File: src/rtl/shrink_game_pkg.sv
// Shared state encoding, default geometry and score constants for the shrinking-rectangle game.
// SHRINK_GAME_PAUSE_EN adds the PAUSE state and widens the state code to 3 bits.
package shrink_game_pkg;

`ifdef SHRINK_GAME_PAUSE_EN
  localparam int ST_W = 3;
`else
  localparam int ST_W = 2;
`endif

  typedef enum logic [ST_W-1:0] {
    ST_IDLE = 0,
    ST_RUN  = 1,
    ST_CALC = 2,
    ST_DONE = 3
`ifdef SHRINK_GAME_PAUSE_EN
    , ST_PAUSE = 4
`endif
  } state_t;

  localparam int INIT_HW_DEF      = 400;
  localparam int INIT_HH_DEF      = 300;
  localparam int MIN_HW_DEF       = 20;
  localparam int MIN_HH_DEF       = 15;
  localparam int SCORE_BASE_DEF   = 1000000;
  localparam int TIME_PENALTY_DEF = 1000;
  localparam int SCORE_GUARD      = 8;

  // Headroom so penalty plus areas cannot wrap before the clamp.
  function automatic int score_int_w(input int score_w);
    return score_w + SCORE_GUARD;
  endfunction

endpackage

File: src/rtl/shrink_score_acc.sv
// Channel-serial score: acc = penalty*sec^2 + sum(4*hw*hh), score = base - acc clamped at 0.
// done rises N_CH+1 cycles after start and holds with the score until clr or the next start.
module shrink_score_acc
  import shrink_game_pkg::*;
#(
  parameter int N_CH         = 1,
  parameter int DIM_W        = 11,
  parameter int SCORE_W      = 32,
  parameter int SCORE_BASE   = SCORE_BASE_DEF,
  parameter int TIME_PENALTY = TIME_PENALTY_DEF
) (
  input  logic                    clk,
  input  logic                    rst_n,
  input  logic                    clr,
  input  logic                    start,
  input  logic [7:0]              sec,
  input  logic [DIM_W*N_CH-1:0]   half_w,
  input  logic [DIM_W*N_CH-1:0]   half_h,
  output logic [SCORE_W-1:0]      score,
  output logic                    done
);

  localparam int ACC_W  = score_int_w(SCORE_W);
  localparam int AREA_W = 2*DIM_W + 2;
  localparam int IDX_W  = $clog2(N_CH + 1);
  localparam logic [ACC_W-1:0] BASE      = ACC_W'(SCORE_BASE);
  localparam logic [ACC_W-1:0] SCORE_MAX = ACC_W'((64'd1 << SCORE_W) - 64'd1);

  logic [ACC_W-1:0]  acc, penalty, diff;
  logic [ACC_W:0]    sum;
  logic [AREA_W-1:0] area;
  logic [IDX_W-1:0]  idx;
  logic              busy;
  logic [DIM_W-1:0]  cur_w, cur_h;

  always_comb begin
    cur_w = '0;
    cur_h = '0;
    for (int k = 0; k < N_CH; k++) begin
      if (int'(idx) == k) begin
        cur_w = half_w[k*DIM_W +: DIM_W];
        cur_h = half_h[k*DIM_W +: DIM_W];
      end
    end
    area    = (AREA_W'(cur_w) * AREA_W'(cur_h)) << 2;
    sum     = {1'b0, acc} + (ACC_W+1)'(area);
    penalty = ACC_W'(TIME_PENALTY) * ACC_W'(sec) * ACC_W'(sec);
    diff    = (acc >= BASE) ? '0 : BASE - acc;
  end

  always_ff @(posedge clk or negedge rst_n) begin
    if (!rst_n) begin
      acc <= '0; idx <= '0; busy <= 1'b0; done <= 1'b0; score <= '0;
    end else if (clr) begin
      acc <= '0; idx <= '0; busy <= 1'b0; done <= 1'b0; score <= '0;
    end else if (start) begin
      acc  <= penalty;
      idx  <= '0;
      busy <= 1'b1;
      done <= 1'b0;
    end else if (busy) begin
      if (int'(idx) == N_CH) begin
        score <= SCORE_W'((diff > SCORE_MAX) ? SCORE_MAX : diff);
        done  <= 1'b1;
        busy  <= 1'b0;
      end else begin
        acc <= sum[ACC_W] ? '1 : sum[ACC_W-1:0];
        idx <= idx + 1'b1;
      end
    end
  end

endmodule

File: src/rtl/shrink_game_ctrl.sv
// Game controller: N_CH shrinking rectangles, seconds timer with limit, run/stop FSM, score.
// Dims/o_tick appear one cycle after prescaler wrap; score valid N_CH+2 cycles after stop; no backpressure.
// SHRINK_GAME_PAUSE_EN adds i_pause and the PAUSE state (o_state becomes 3 bits).
module shrink_game_ctrl
  import shrink_game_pkg::*;
#(
  parameter int N_CH         = 1,
  parameter int DIM_W        = 11,
  parameter int SCORE_W      = 32,
  parameter int TICK_CYCLES  = 200000,
  parameter int SEC_CYCLES   = 40000000,
  parameter int TIME_LIMIT   = 30,
  parameter int INIT_HW      = INIT_HW_DEF,
  parameter int INIT_HH      = INIT_HH_DEF,
  parameter int MIN_HW       = MIN_HW_DEF,
  parameter int MIN_HH       = MIN_HH_DEF,
  parameter int SCORE_BASE   = SCORE_BASE_DEF,
  parameter int TIME_PENALTY = TIME_PENALTY_DEF
) (
  input  logic                  clk,
  input  logic                  rst_n,
  input  logic                  i_start,
  input  logic                  i_stop,
  input  logic                  i_restart,
`ifdef SHRINK_GAME_PAUSE_EN
  input  logic                  i_pause,
`endif
  input  logic [4*N_CH-1:0]     i_step_w,
  input  logic [4*N_CH-1:0]     i_step_h,
  output logic [DIM_W*N_CH-1:0] o_half_w,
  output logic [DIM_W*N_CH-1:0] o_half_h,
  output logic [ST_W-1:0]       o_state,
  output logic [7:0]            o_seconds,
  output logic                  o_tick,
  output logic [SCORE_W-1:0]    o_score,
  output logic                  o_score_valid
);

  localparam int TK_W = (TICK_CYCLES > 1) ? $clog2(TICK_CYCLES) : 1;
  localparam int SC_W = (SEC_CYCLES > 1) ? $clog2(SEC_CYCLES) : 1;
  localparam logic [TK_W-1:0]  TICK_LAST = TK_W'(TICK_CYCLES - 1);
  localparam logic [SC_W-1:0]  SEC_LAST  = SC_W'(SEC_CYCLES - 1);
  localparam logic [7:0]       LIMIT     = 8'(TIME_LIMIT);
  localparam logic [DIM_W-1:0] RLD_W = DIM_W'(INIT_HW);
  localparam logic [DIM_W-1:0] RLD_H = DIM_W'(INIT_HH);
  localparam logic [DIM_W-1:0] LO_W  = DIM_W'(MIN_HW);
  localparam logic [DIM_W-1:0] LO_H  = DIM_W'(MIN_HH);

  state_t             state;
  logic [DIM_W-1:0]   hw [N_CH];
  logic [DIM_W-1:0]   hh [N_CH];
  logic [TK_W-1:0]    tick_cnt;
  logic [SC_W-1:0]    sec_cnt;
  logic [7:0]         seconds, sec_nxt;
  logic               pause_req, in_pause, in_run, stop_req, advance;
  logic               tick_wrap, sec_wrap, limit_hit, go_calc, acc_start, acc_done;
  logic [SCORE_W-1:0] acc_score;

  function automatic logic [DIM_W-1:0] shrink(input logic [DIM_W-1:0] dim, input logic [3:0] step,
                                              input logic [DIM_W-1:0] rld, input logic [DIM_W-1:0] lo);
    if (dim <= lo) return rld;
    if (dim - lo <= DIM_W'(step)) return lo;
    return dim - DIM_W'(step);
  endfunction

`ifdef SHRINK_GAME_PAUSE_EN
  assign pause_req = i_pause;
  assign in_pause  = (state == ST_PAUSE);
`else
  assign pause_req = 1'b0;
  assign in_pause  = 1'b0;
`endif

  // A stop or pause in the wrap cycle suppresses that tick and second.
  always_comb begin
    in_run    = (state == ST_RUN);
    stop_req  = i_stop && (in_run || in_pause);
    advance   = in_run && !i_stop && !pause_req;
    tick_wrap = advance && (tick_cnt == TICK_LAST);
    sec_wrap  = advance && (sec_cnt == SEC_LAST);
    sec_nxt   = (sec_wrap && seconds < LIMIT) ? seconds + 8'd1 : seconds;
    limit_hit = advance && (sec_nxt >= LIMIT);
    go_calc   = stop_req || limit_hit;
    acc_start = go_calc && !i_restart;
  end

  always_ff @(posedge clk or negedge rst_n) begin
    if (!rst_n) begin
      state <= ST_IDLE; tick_cnt <= '0; sec_cnt <= '0; seconds <= '0;
      o_tick <= 1'b0; o_score <= '0; o_score_valid <= 1'b0;
      for (int k = 0; k < N_CH; k++) begin hw[k] <= RLD_W; hh[k] <= RLD_H; end
    end else if (i_restart) begin
      state <= ST_IDLE; tick_cnt <= '0; sec_cnt <= '0; seconds <= '0;
      o_tick <= 1'b0; o_score <= '0; o_score_valid <= 1'b0;
      for (int k = 0; k < N_CH; k++) begin hw[k] <= RLD_W; hh[k] <= RLD_H; end
    end else begin
      o_tick <= tick_wrap;
      if (advance) begin
        tick_cnt <= tick_wrap ? '0 : tick_cnt + 1'b1;
        sec_cnt  <= sec_wrap ? '0 : sec_cnt + 1'b1;
        seconds  <= sec_nxt;
        if (tick_wrap) begin
          for (int k = 0; k < N_CH; k++) begin
            hw[k] <= shrink(hw[k], i_step_w[4*k +: 4], RLD_W, LO_W);
            hh[k] <= shrink(hh[k], i_step_h[4*k +: 4], RLD_H, LO_H);
          end
        end
      end
      case (state)
        ST_IDLE: if (i_start) state <= ST_RUN;
        ST_RUN: begin
          if (go_calc) state <= ST_CALC;
`ifdef SHRINK_GAME_PAUSE_EN
          else if (pause_req) state <= ST_PAUSE;
`endif
        end
`ifdef SHRINK_GAME_PAUSE_EN
        ST_PAUSE: begin
          if (go_calc) state <= ST_CALC;
          else if (!i_pause) state <= ST_RUN;
        end
`endif
        ST_CALC: begin
          if (acc_done) begin
            state         <= ST_DONE;
            o_score       <= acc_score;
            o_score_valid <= 1'b1;
          end
        end
        ST_DONE: ;
        default: state <= ST_IDLE;
      endcase
    end
  end

  for (genvar k = 0; k < N_CH; k++) begin : g_dims
    assign o_half_w[k*DIM_W +: DIM_W] = hw[k];
    assign o_half_h[k*DIM_W +: DIM_W] = hh[k];
  end

  assign o_state   = state;
  assign o_seconds = seconds;

  // Seconds seen by the accumulator include an increment landing on the CALC edge.
  shrink_score_acc #(
    .N_CH(N_CH), .DIM_W(DIM_W), .SCORE_W(SCORE_W),
    .SCORE_BASE(SCORE_BASE), .TIME_PENALTY(TIME_PENALTY)
  ) u_acc (
    .clk(clk), .rst_n(rst_n), .clr(i_restart), .start(acc_start), .sec(sec_nxt),
    .half_w(o_half_w), .half_h(o_half_h), .score(acc_score), .done(acc_done)
  );

endmodule
File: config.mk
export PLATFORM = asap7
export DESIGN_NAME = shrink_game_ctrl
export DESIGN_NICKNAME = d
export VERILOG_FILES = /design/src/rtl/shrink_game_pkg.sv /design/src/rtl/shrink_score_acc.sv /design/src/rtl/shrink_game_ctrl.sv
export SDC_FILE = /design/constraint.sdc
export NUM_CORES = 1
export LEC_CHECK = 0
export ABC_AREA = 1
export BUFFER_PORTS_ARGS = -buffer_cell BUFx2_ASAP7_75t_R
export CAP_MARGIN = 20
export CELL_PAD_IN_SITES_DETAIL_PLACEMENT = 2
export CELL_PAD_IN_SITES_GLOBAL_PLACEMENT = 2
export CORE_ASPECT_RATIO = 1.5
export CORE_UTILIZATION = 45
export CORNER = BC
export DETAILED_ROUTE_END_ITERATION = 8
export GPL_TIMING_DRIVEN = 0
export PLACE_DENSITY_LB_ADDON = 0.3
export REMOVE_ABC_BUFFERS = 1
export SYNTH_ARGS = -nofsm -noshare
export SYNTH_HDL_FRONTEND = slang
export SYNTH_SLANG_ARGS = --single-unit
File: constraint.sdc
# times in ps, capacitances in fF
create_clock -name clk -period 2100 [get_ports clk]
set_clock_uncertainty 10 [all_clocks]
set_input_delay 105 -clock clk [delete_from_list [all_inputs] [get_ports clk]]
set_output_delay 105 -clock clk [all_outputs]
set_load 1 [all_outputs]
Word level (Yosys, flattened, before mapping)
Cells that the tools add are included.
{ "totals": {"elab_cells": 148, "output_inout_bits": 66, "inputBits": 13, "register_bits": 185} }
{ "op_classes": {"eq_ne": 9, "order_cmp": 8, "addsub": 10, "n_reduce_logical": 26, "multipliers": 3, "muxes": 78} }
{ "ops": {"columns": ["op", "count"], "rows": [
  ["32-bit 2-to-1 mux", 8],
  ["40-bit 2-to-1 mux", 6],
  ["11-bit 2-to-1 mux", 16],
  ["26-bit 2-to-1 mux", 3],
  ["18-bit 2-to-1 mux", 3],
  ["40-bit by 24-bit adder with 41-bit output", 1],
  ["40-bit by 20-bit >= comparator with 1-bit output (second input constant)", 1],
  ["40-bit by 32-bit greater-than comparator with 1-bit output (second input constant)", 1],
  ["20-bit by 40-bit subtractor with 40-bit output (first input constant)", 1],
  ["1-bit 2-to-1 mux", 34],
  ["26-bit by 1-bit adder with 26-bit output (second input constant)", 1],
  ["26-bit == test (second input constant)", 1],
  ["8-bit 2-to-1 mux", 3],
  ["15-bit by 8-bit multiplier with 23-bit output", 1],
  ["11-bit by 4-bit less-or-equal comparator with 1-bit output", 2],
  ["11-bit by 11-bit multiplier with 22-bit output", 1],
  ["11-bit by 4-bit subtractor with 11-bit output", 2],
  ["18-bit by 1-bit adder with 18-bit output (second input constant)", 1],
  ["18-bit == test (second input constant)", 1],
  ["7-bit by 8-bit multiplier with 15-bit output (first input constant)", 1],
  ["2-bit nonzero test", 6],
  ["11-bit by 4-bit less-or-equal comparator with 1-bit output (second input constant)", 1],
  ["11-bit by 5-bit less-or-equal comparator with 1-bit output (second input constant)", 1],
  ["11-bit by 4-bit subtractor with 11-bit output (second input constant)", 1],
  ["21 further kinds", 37]
]} }

Logic depth before layout (Yosys ltp)
Gate-level depths: netlist of run 1.
{ "logic_depth": {"depth_word": 15, "ltp_mapped": 46} }

Modules after synthesis
From an unflattened synthesis of run 1, not the netlist that was laid out.
{ "hier_totals": {"hier_cells": 2460, "hier_area_um2": 290.346} }
{ "modules_own_cells": {"columns": ["module", "area_each_um2", "instances", "seq_area_each_um2", "cells_per_inst"], "rows": [
  ["shrink_score_acc", 197.588, 1, 23.124, 1793],
  ["shrink_game_ctrl", 92.758, 1, 41.699, 667]
]} }

Worst setup path after synthesis of run 1
No wires, ideal clock.
{ "synth_timing": {"path_kind": "in2reg", "start": "input i_stop", "end": "register u_acc.acc[22]", "cell_stages": 37, "path_buffers": 1, "t_required_ps": 2074.7, "arrival_time_ps": 970.6, "setup_slack_ps": 1104.2, "setup_time_ps": 15.3, "cell_sequence": "NOR3x2 -> NAND2x2 -> NOR2x2 -> NAND3x1 -> NAND2x1 -> NAND2x1 -> BUFx2 -> XOR2x2 -> AO21x1 -> INVx1 -> FAx1 -> INVx1 -> FAx1 -> FAx1 -> FAx1 -> NAND2x1 -> FAx1 -> FAx1 -> INVx1 -> FAx1 -> INVx1 -> FAx1 -> AND2x2 -> NOR2x1 -> AO221x1 -> AND2x2 -> NAND2x1 -> OA211x2 -> AO21x1 -> NOR2x1 -> AO21x1 -> AO21x1 -> AO21x1 -> XNOR2x2 -> NOR2x1 -> AOI21x1 -> OAI21x1"} }
{ "synth_via": {"elab_chain_cells": 11, "elab_cells_between_ends": 17, "classes_between": "2 x mul; 1 x order compare; 1 x eq/ne; 3 x mux; 10 x reduce/logical"} }
{ "synth_lines": {"columns": ["item", "line", "source"], "rows": [
  ["start: declaration", "shrink_game_ctrl.sv:23", "input logic i_stop,"],
  ["branches (longest 11 deep; another with 15-bit by 8-bit multiplier with 23-bit output)", null, null],
  ["end signal: assignment", "shrink_score_acc.sv:57", "acc <= penalty;"],
  ["end signal: assignment", "shrink_score_acc.sv:67", "acc <= sum[ACC_W] ? '1 : sum[ACC_W-1:0];"],
  ["end: declaration", "shrink_score_acc.sv:29", "logic [ACC_W-1:0] acc, penalty, diff;"]
]} }
Several ways; the timed one is not identified.
A chain may end at the register's enable or synchronous reset.

Worst setup path in the final report of run 1
{ "layout_timing": {"start": "register seconds[6], in the netlist o_seconds[6]", "end": "register u_acc.acc[22]"} }
{ "layout_via": {"elab_chain_cells": 9, "elab_cells_between_ends": 15, "classes_between": "1 x add/sub; 2 x mul; 2 x order compare; 1 x eq/ne; 3 x mux; 6 x reduce/logical"} }
{ "layout_lines": {"columns": ["item", "line", "source"], "rows": [
  ["start: declaration", "shrink_game_ctrl.sv:54", "logic [7:0] seconds, sec_nxt;"],
  ["start signal: assignment", "shrink_game_ctrl.sv:101", "seconds <= sec_nxt;"],
  ["8-bit by 5-bit < comparator with 1-bit output", "shrink_game_ctrl.sv:81", "sec_nxt = (sec_wrap && seconds < LIMIT) ? seconds + 8'd1 : seconds;"],
  ["1-bit logical AND", "shrink_game_ctrl.sv:81", null],
  ["8-bit 2-to-1 mux *", "shrink_game_ctrl.sv:81", null],
  ["branches (longest 6 deep; another with 15-bit by 8-bit multiplier with 23-bit output)", null, null]
]} }
Every way passes the cells marked *.

==> flow_summary.yaml, run 1 <==
setup_path:
  arrival_ps: 1218
  cpPeakStageDelay_ps: 103
  start_kind: "flop"
  cp_slowest_cell: "FAx1"
  required_ps: 2133
  crit_family: "adder cells"
  cp_common_cell: "FAx1"
  cp_max_fo: 21
  worst-path-buf-inv: 5
  rrSetupSlack_ps: 915
  endpoint_kind: "flop"
  worstSetupPathType: "reg -> reg"
run_status:
  status: "finished clean"
placed_design:
  gp_congestion: 0.586
  pre_cts_ws_ps: 913
  portBuffers: 78
  place_inst: 2775
  place_hpwl_um: 5410
sta:
  setup_tns_ps: 0
  fmax_ghz: 0.844
  hold_viol_final: 0
  tightest_slew_ps: 219
  setup_viol: 0
  drv_slew: 0
  fin_ws_ps: 915
  slew-limit-headroom: 0.315
  fin_crit_ps: 1185
  rsz0062_at_grt: "false"
  fin_crit_sh: 0.564
flow_run:
  drv_cap: 0
logic_synthesis:
  synth_top_cell_by_area: "DFFASRHQNx1"
  synth.top_cells.by_area: "DFFASRHQNx1, FAx1, XOR2x2"
  ys_ff_latch: 159
  synthArstFlopShare: 1.00
  ys_warn_count: 1
  synth_compound_area_frac: 0.161
  synth_fa_ha_area_frac: 0.131
  synthFlopType: "DFFASRHQNx1"
  synth_xor_area_frac: 0.111
  syn_area_sq_um: 280
  synth_comb_area_leader: "simple AND/OR/NAND/NOR gates"
  synth_top_area_share: 0.216
  ys_seq_area_frac: 0.216
  synth_cells: 2404
  syn_area_per_cell_sq_um: 0.116
  ys_types: 42
  synthSimpleGateAreaFrac: 0.271
global_route:
  gr-total-overflow: 0
  grt_first_pass_wirelength_um: 10800
  grtUsageTotal: 0.115
  grt_pass1_vias: 20800
  grt_max_degree: 63
clock_network:
  ctsHoldBuffers: 0
  ctsResizeCount: 0
  path_clk_slew_ps: 12
  insertion_delay_ps: 65
  cts_max_level: 4
  cts_setup_buffers: 0
  cts_buffers: 17
  cts_tree: "done"
  cts_root_buf: "BUFx8"
  clockBufferDepth: 2
  clock-sinks: 159
floorplanning:
  row_count: 112
  die-height_um: 32.5
  core-area_sq_um: 614
  die-area_sq_um: 727
  boundaryPins: 79
  die_w_um: 22.4
  start_util: 0.455
finish:
  stdcell_count: 2807
  multi_input_area_sq_um: 188
  layout-drive-gt1-share: 0.214
  layout.nets: 2758
  post-route-util: 0.490
  regArea_sq_um: 60.3
  syn_to_final_growth_pct: 7.53
  num_antenna_cells: 0
  fillCellCount: 4291
power_and_ir_drop:
  combPwrFrac: 0.554
  power.total_mw: 0.557
  clkPwrFrac: 0.259
  p_leak_nw: 189
  cellPowerDensity_nw_per_um2: 1850
  p_seq_frac: 0.187
  vdd_drop_max_v: 0.00101
  p_switching_mw: 0.238
  internal-power_mw: 0.319
  switching_share: 0.428
drt:
  avgViaCountPerCell: 7.12
  routedWlPerCell_um: 2.42
  vias: 20000
  dr.pass1.iters: 4
  finalWirelength_um: 6800
  drt_iter0_markers: 436
  drc: 0
  postRouteAntennaNets: 0
worst_hold_path:
  min_path_type: "reg -> reg"
power by group through the flow:
stage	registers [mW]	logic, mW	clock network, mW
3_5_place_dp	0.106	0.308	0
5_1_grt	0.105	0.322	0.149
3_3_place_gp	0.108	0.297	0
4_1_cts	0.104	0.309	0.146
2_1_floorplan	0.106	0.266	0
6_report	0.104	0.308	0.144
flip-flops by register name, indices dropped and copies added, names as in the netlist, 2 cells and up:
signal and flops:
tick_cnt 18, u_acc.score 19, o_half_h 11, o_score 20, sec_cnt 26, o_state 2, o_seconds 8, u_acc.acc 39
o_half_w 11
worst reg2reg max path, delay by kind of cell, from the launching register on:
kind / cells / stage delay (ps)
adder cells (fa/ha/maj): 6 / 334
AO/OA/AOI/OAI: 11 / 201
flip-flops: 1 / 89
buffers and inverters: 5 / 158
AND/OR/NAND/NOR: 11 / 261
XOR/XNOR: 4 / 112
path summary, 6_finish.rpt:
path,start,end,depth (start not counted)
hold reg to reg,u_acc.score[19],u_acc.score[19],1
min in group asynchronous,rst_n,o_half_w[10],1
max in group asynchronous,rst_n,o_half_h[3],2
setup reg to reg,o_seconds[6],u_acc.acc[22],37
hold / removal,u_acc.score[19],u_acc.score[19],1
setup / recovery,o_seconds[6],u_acc.acc[22],37
metrics by stage:
stage                     area (sq um)  hold slack [ps]
after detailed placement           294             28.2
after global placement             292             27.9
after global routing               301             29.6
after CTS                          301             28.4
final                              301             28.2
after floorplan                    280             26.9
area by class of cell:
type                    count  share of cell area
multi-input cells        1605               0.626
flip-flops and latches    159               0.200
inverters                 544              0.0799
repair buffers             84              0.0245
tie cells                 159              0.0231
clock buffers              26              0.0221
well taps                 224              0.0217
clock inverters             6             0.00179
cells in the final DEF (no fill, tap or decap), drive strengths merged, types with 2 or more instances in the layout:
cell,count
NAND2,186
AND3,213
AND5,12
OR2,10
NOR3,4
OAI21,57
OAI22,11
OA211,13
AOI22,16
AO221,8
DFFASRHQN,159
OR3,2
NOR2,224
NAND3,19
INV,550
MAJ,7
AND4,14
TIEHI,159
OR4,12
AO22,30
AO32,26
XNOR2,30
AOI211,6
AND2,126
OA21,58
AOI21,61
AO21,119
BUF,110
FA,175
XOR2,163
cell families after synthesis:
logic type,Yosys count
AND/OR/NAND/NOR,823
buffers and inverters,639
AO/OA/AOI/OAI,407
XOR/XNOR,193
adder cells (fa/ha/maj),182
flip-flops,159
other,1
synthesized netlist by cell type, types with 2 or more instances:
library cell  instances
INVx1               534
NOR2x1              215
AND3x1              213
NAND2x1             177
FAx1                175
XOR2x2              163
DFFASRHQNx1         159
AND2x2              125
AO21x1              119
BUFx2                94
AOI21x1              61
OA21x2               58
OAI21x1              57
AO22x1               30
XNOR2x2              30
AO32x1               26
NAND3x1              19
AOI22x1              16
AND4x1               14
OA211x2              13
AND5x1               12
OR4x1                12
OAI22x1              11
OR2x2                10
NAND2x2               9
NOR2x2                9
AO221x1               8
INVx2                 7
MAJx2                 7
AOI211x1              6
NOR3x1                3
OR3x1                 2
per-layer routing:
metal	routed length, um	part of all wire	global-route usage	vias to the layer above
M7	0	0	0	-
M6	0	0	0	0
M5	85	0.012	0.0170	0
M4	298	0.044	0.0126	65
M3	4140	0.61	0.291	728
M2	2280	0.33	0.223	11900
M1	-	-	-	7297
Power figures use the tool's default switching activity.
==> inputs of run 2 (changes only) <==
Settings changed: CORE_UTILIZATION 45 to 41.
Clock period 2100 ps to 1225 ps, I/O delays scaled along.
==> run 2 against run 1 <==
Effect of this change: global-route usage shrank 0.73 points; via count shrank 0.93%; register-to-register slack lost 850 ps; clock-buffer cell count shrank 8; first-iteration DRC count shrank 15%; cell count grew 0.68%; die area grew 9.0%; clock power grew 69%; worst setup slack lost 850 ps; critical path depth is the same; critical path type unchanged.
==> flow_summary.yaml, run 2 (same netlist as run 1, synthesis figures left out) <==
run_status:
  status: "finished clean"
sta:
  hold_viol_final: 0
  slew-limit-headroom: 0.341
  drv_slew: 0
  fin_crit_sh: 0.950
  fin_crit_ps: 1163
  hold_ws_ps: 12.2
  rsz0062_at_grt: "false"
  tightest_slew_ps: 211
  setup_viol: 0
  fin_ws_ps: 61.8
  fmax_ghz: 0.860
  setup_tns_ps: 0
setup_path:
  cp_max_fo: 21
  worst-path-buf-inv: 7
  worstSetupPathType: "reg -> reg"
  endpoint_kind: "flop"
  arrival_ps: 1200
  cp_slowest_cell: "DFFASRHQNx1"
  cpPeakStageDelay_ps: 92
  start_kind: "flop"
  crit_family: "adder cells"
  required_ps: 1262
finish:
  fillCellCount: 4572
  num_antenna_cells: 0
  largest_reg_flops: 39
  syn_to_final_growth_pct: 8.20
  layout-drive-gt1-share: 0.216
  post-route-util: 0.446
  stdcell_count: 2826
  top_regs: "u_acc.acc: 39 flops, sec_cnt: 26 flops, o_score: 20 flops"
  layout_commonest_cell: "INVx1"
  largest_register: "u_acc.acc"
  layout.nets: 2765
  design_area_sq_um: 303
  layout_common_cells: "INVx1, NOR2x1, AND3x1, NAND2x1, FAx1"
global_route:
  gr-total-overflow: 0
  grt_max_degree: 48
  grtUsageTotal: 0.107
  grt_first_pass_wirelength_um: 10800
  grt_pass1_vias: 20600
floorplanning:
  die-height_um: 34.0
  die-area_sq_um: 793
  die_w_um: 23.3
  start_util: 0.413
  boundaryPins: 79
  core-area_sq_um: 678
  row_count: 118
power_and_ir_drop:
  power.total_mw: 0.949
  cellPowerDensity_nw_per_um2: 3140
  vdd_drop_max_v: 0.00205
  p_leak_nw: 190
placed_design:
  placed_area_sq_um: 294
  gp_congestion: 0.590
  place_inst: 2789
  place_hpwl_um: 5480
  portBuffers: 78
  pre_cts_ws_ps: 36.4
drt:
  drt_iter0_markers: 372
  finalWirelength_um: 6850
  drc: 0
  postRouteAntennaNets: 0
  avgViaCountPerCell: 7.01
  dr.pass1.iters: 4
  routedWlPerCell_um: 2.42
  vias: 19800
clock_network:
  cts_tree: "done"
  insertion_delay_ps: 69
  clockBufferDepth: 2
  cts_max_level: 4
  clock-sinks: 159
  cts_root_buf: "BUFx8"
  cts_buffers: 17
  path_clk_slew_ps: 12
flow_run:
  drv_cap: 0
worst_hold_path:
  min_path_type: "in -> async"
[run 2: cell count changes in the layout (fill, tap and decap cells not counted), sizes merged]
cell and change:
BUF -1, INV +4, CKINVDC +4
[run 2: worst reg2reg max path: cells and delay by family (launching register included)]
kind	cells	stage delay, ps
compound gates	9	171
xor+xnor	4	153
fa+ha+maj	7	332
buf+inv	7	95
flops	1	92
simple gates	10	288
[run 2: cell type report]
type	instances	area [sq um]	share of cell area
Tie cell	159	6.95	0.0230
Inverter	544	24.0	0.0794
Tap cell	236	6.88	0.0227
Clock inverter	14	2.29	0.00757
Multi-Input combinational cell	1605	188	0.623
Clock buffer	18	5.48	0.0181
Sequential cell	159	60.3	0.199
Timing Repair Buffer	91	8.30	0.0274
[run 2: final timing paths]
check,cells past startpoint,startpoint,to,slack [ps]
min in group clk,3,i_stop,sec_cnt[1],21
max in group asynchronous,4,rst_n,u_acc.acc[21],1095
worst min-delay path,2,rst_n,o_half_w[10],12
worst min register to register,1,u_acc.score[0],u_acc.score[0],28
worst max-delay path,37,o_seconds[5],u_acc.acc[21],62
worst max register to register,37,o_seconds[5],u_acc.acc[21],62
[run 2: timing repair]
action / in CTS / in global routing
endpoints found under the hold margin: 22 / 0
setup endpoints to repair: 0 / 3
hold buffers: 1 / 0
setup buffers: 0 / 4
gates resized for setup: 0 / 0
[run 2: layer usage]
layer  global-route usage  routed length (um)  vias to the layer above
M1                      -                   -                     7312
M2                  0.207                2280                    11800
M3                  0.268                4130                      612
M4                 0.0172                 329                       78
M5                 0.0198                 113                        0
M6                      0                   0                        0
M7                      0                   0                        -
[run 2: power breakdown]
group	switching, mW	internal, mW	leakage, nW
clock network	0.104	0.139	6.68
registers	0.0261	0.152	16.3
logic	0.289	0.239	167
total	0.420	0.529	190
==> inputs of run 3 (changes only) <==
Settings changed: CORE_ASPECT_RATIO 1.5 to 0.8.
==> run 3 against run 2 <==
Effect of this change: core utilization decreased by 0.12 points; critical path depth unchanged; sequential share of layout area rose by 0.074 points; sequential power barely moved; combinational power hardly changed; flip-flop and latch count did not move; global-route usage down 0.21 points; fmax grew 0.53%; total power shrank 0.11%; first-iteration DRC count is 33% higher; routed wire length is 1.1% lower; register-to-register slack gained 6 ps.
==> flow_summary.yaml, run 3 (same netlist as run 1, synthesis figures left out) <==
sta:
  hold_ws_ps: 4.29
  slew-limit-headroom: 0.293
  hold_viol_final: 0
  fin_crit_sh: 0.945
  drv_slew: 0
  setup_tns_ps: 0
  setup_viol: 0
  tightest_slew_ps: 226
  rsz0062_at_grt: "false"
  fin_crit_ps: 1157
  fmax_ghz: 0.864
  fin_ws_ps: 68.0
setup_path:
  start_kind: "flop"
  rrSetupSlack_ps: 68
  reg2reg_to: "u_acc.acc[21]"
  reg2reg_depth: 37
  cpPeakStageDelay_ps: 91
  r2r-start: "o_seconds[6]"
  cp_slowest_cell: "DFFASRHQNx1"
  endpoint_kind: "flop"
  crit_path_start: "o_seconds[6]"
  cp_max_fo: 21
  required_ps: 1260
  cp-endpoint: "u_acc.acc[21]"
  worstSetupPathType: "reg -> reg"
  arrival_ps: 1192
clock_network:
  cts_buffers: 17
  path_clk_slew_ps: 11
  clock-sinks: 159
  insertion_delay_ps: 64
  clockBufferDepth: 2
  cts_tree: "done"
  cts_root_buf: "BUFx8"
  cts_max_level: 4
finish:
  layout.nets: 2766
  post-route-util: 0.445
  largest_register: "u_acc.acc"
  syn_to_final_growth_pct: 7.79
  top_regs: "u_acc.acc: 39 flops, sec_cnt: 26 flops, o_score: 20 flops"
  largest_reg_flops: 39
  layout_commonest_cell: "INVx1"
  fillCellCount: 4566
  num_antenna_cells: 0
  layout_common_cells: "INVx1, NOR2x1, AND3x1, NAND2x1, FAx1"
  layout-drive-gt1-share: 0.217
drt:
  postRouteAntennaNets: 0
  avgViaCountPerCell: 7.23
  finalWirelength_um: 6780
  vias: 20300
  dr.pass1.iters: 4
  routedWlPerCell_um: 2.42
  drt_iter0_markers: 493
  drc: 0
floorplanning:
  start_util: 0.413
  row_count: 86
  die-area_sq_um: 791
  boundaryPins: 79
  core-area_sq_um: 677
  die_w_um: 31.2
  die-height_um: 25.4
power_and_ir_drop:
  power.total_mw: 0.948
  p_leak_nw: 190
  cellPowerDensity_nw_per_um2: 3150
  vdd_drop_max_v: 0.00178
flow_run:
  drv_cap: 0
run_status:
  status: "finished clean"
global_route:
  gr-total-overflow: 0
  grt_max_degree: 66
  grtUsageTotal: 0.105
  grt_first_pass_wirelength_um: 10700
  grt_pass1_vias: 20200
worst_hold_path:
  min_path_type: "in -> async"
placed_design:
  gp_congestion: 0.570
  place_hpwl_um: 5370
  pre_cts_ws_ps: 31.6
  portBuffers: 78
run 3: how the worst min path moves through the flow:
stage                     slack (ps)              end            start  depth (start not counted)
after global placement            28  u_acc.score[12]  u_acc.score[12]                          1
after floorplan                   25      o_half_h[2]            rst_n                          0
after global routing               3       o_score[1]            rst_n                          1
after CTS                          7       o_score[1]            rst_n                          1
after detailed placement          28   u_acc.score[0]   u_acc.score[0]                          1
final                              4    o_score_valid            rst_n                          1
run 3: routing by layer:
metal | routed length [um] | GRT usage | share of wire | up-vias
M1 | - | - | - | 7316
M2 | 2780 | 0.256 | 0.41 | 12100
M3 | 3440 | 0.221 | 0.51 | 849
M4 | 495 | 0.0209 | 0.073 | 72
M5 | 68 | 0.0120 | 0.010 | 2
M6 | 1 | 0 | 0.00015 | 0
M7 | 0 | 0 | 0 | -
run 3: area by class of cell:
cell class / instances / area, sq um / area share
Clock buffer: 22 / 6.20 / 0.0206
Clock inverter: 10 / 1.11 / 0.00368
Inverter: 544 / 24.0 / 0.0797
Multi-Input combinational cell: 1605 / 188 / 0.625
Sequential cell: 159 / 60.3 / 0.200
Tap cell: 216 / 6.30 / 0.0209
Tie cell: 159 / 6.95 / 0.0231
Timing Repair Buffer: 92 / 8.22 / 0.0273
run 3: critical path, delay by kind of cell (launching register included):
family                   cells  cell delay, ps
buffers and inverters        7              91
XOR/XNOR                     4             149
adder cells (fa/ha/maj)      7             327
flip-flops                   1              91
AND/OR/NAND/NOR             10             279
AO/OA/AOI/OAI                9             169
run 3: metrics by stage:
| stage | std cells | area [sq um] |
|---|---|---|
| after detailed placement | 2768 | 294 |
| after floorplan | 2467 | 280 |
| after global placement | 2761 | 292 |
| after CTS | 2800 | 301 |
| final | 2807 | 301 |
| after global routing | 2807 | 301 |
run 3: what timing repair did:
| action | CTS | global route |
|---|---|---|
| hold buffers | 0 | 0 |
| gates resized for setup | 0 | 0 |
| setup buffers | 0 | 7 |
| endpoints found under the setup margin | 0 | 2 |
run 3: power by group:
group	internal [mW]	switching [mW]	leakage (nW)	total (mW)
registers	0.152	0.0280	16.3	0.180
clock network	0.149	0.0943	6.85	0.244
logic	0.239	0.285	167	0.525
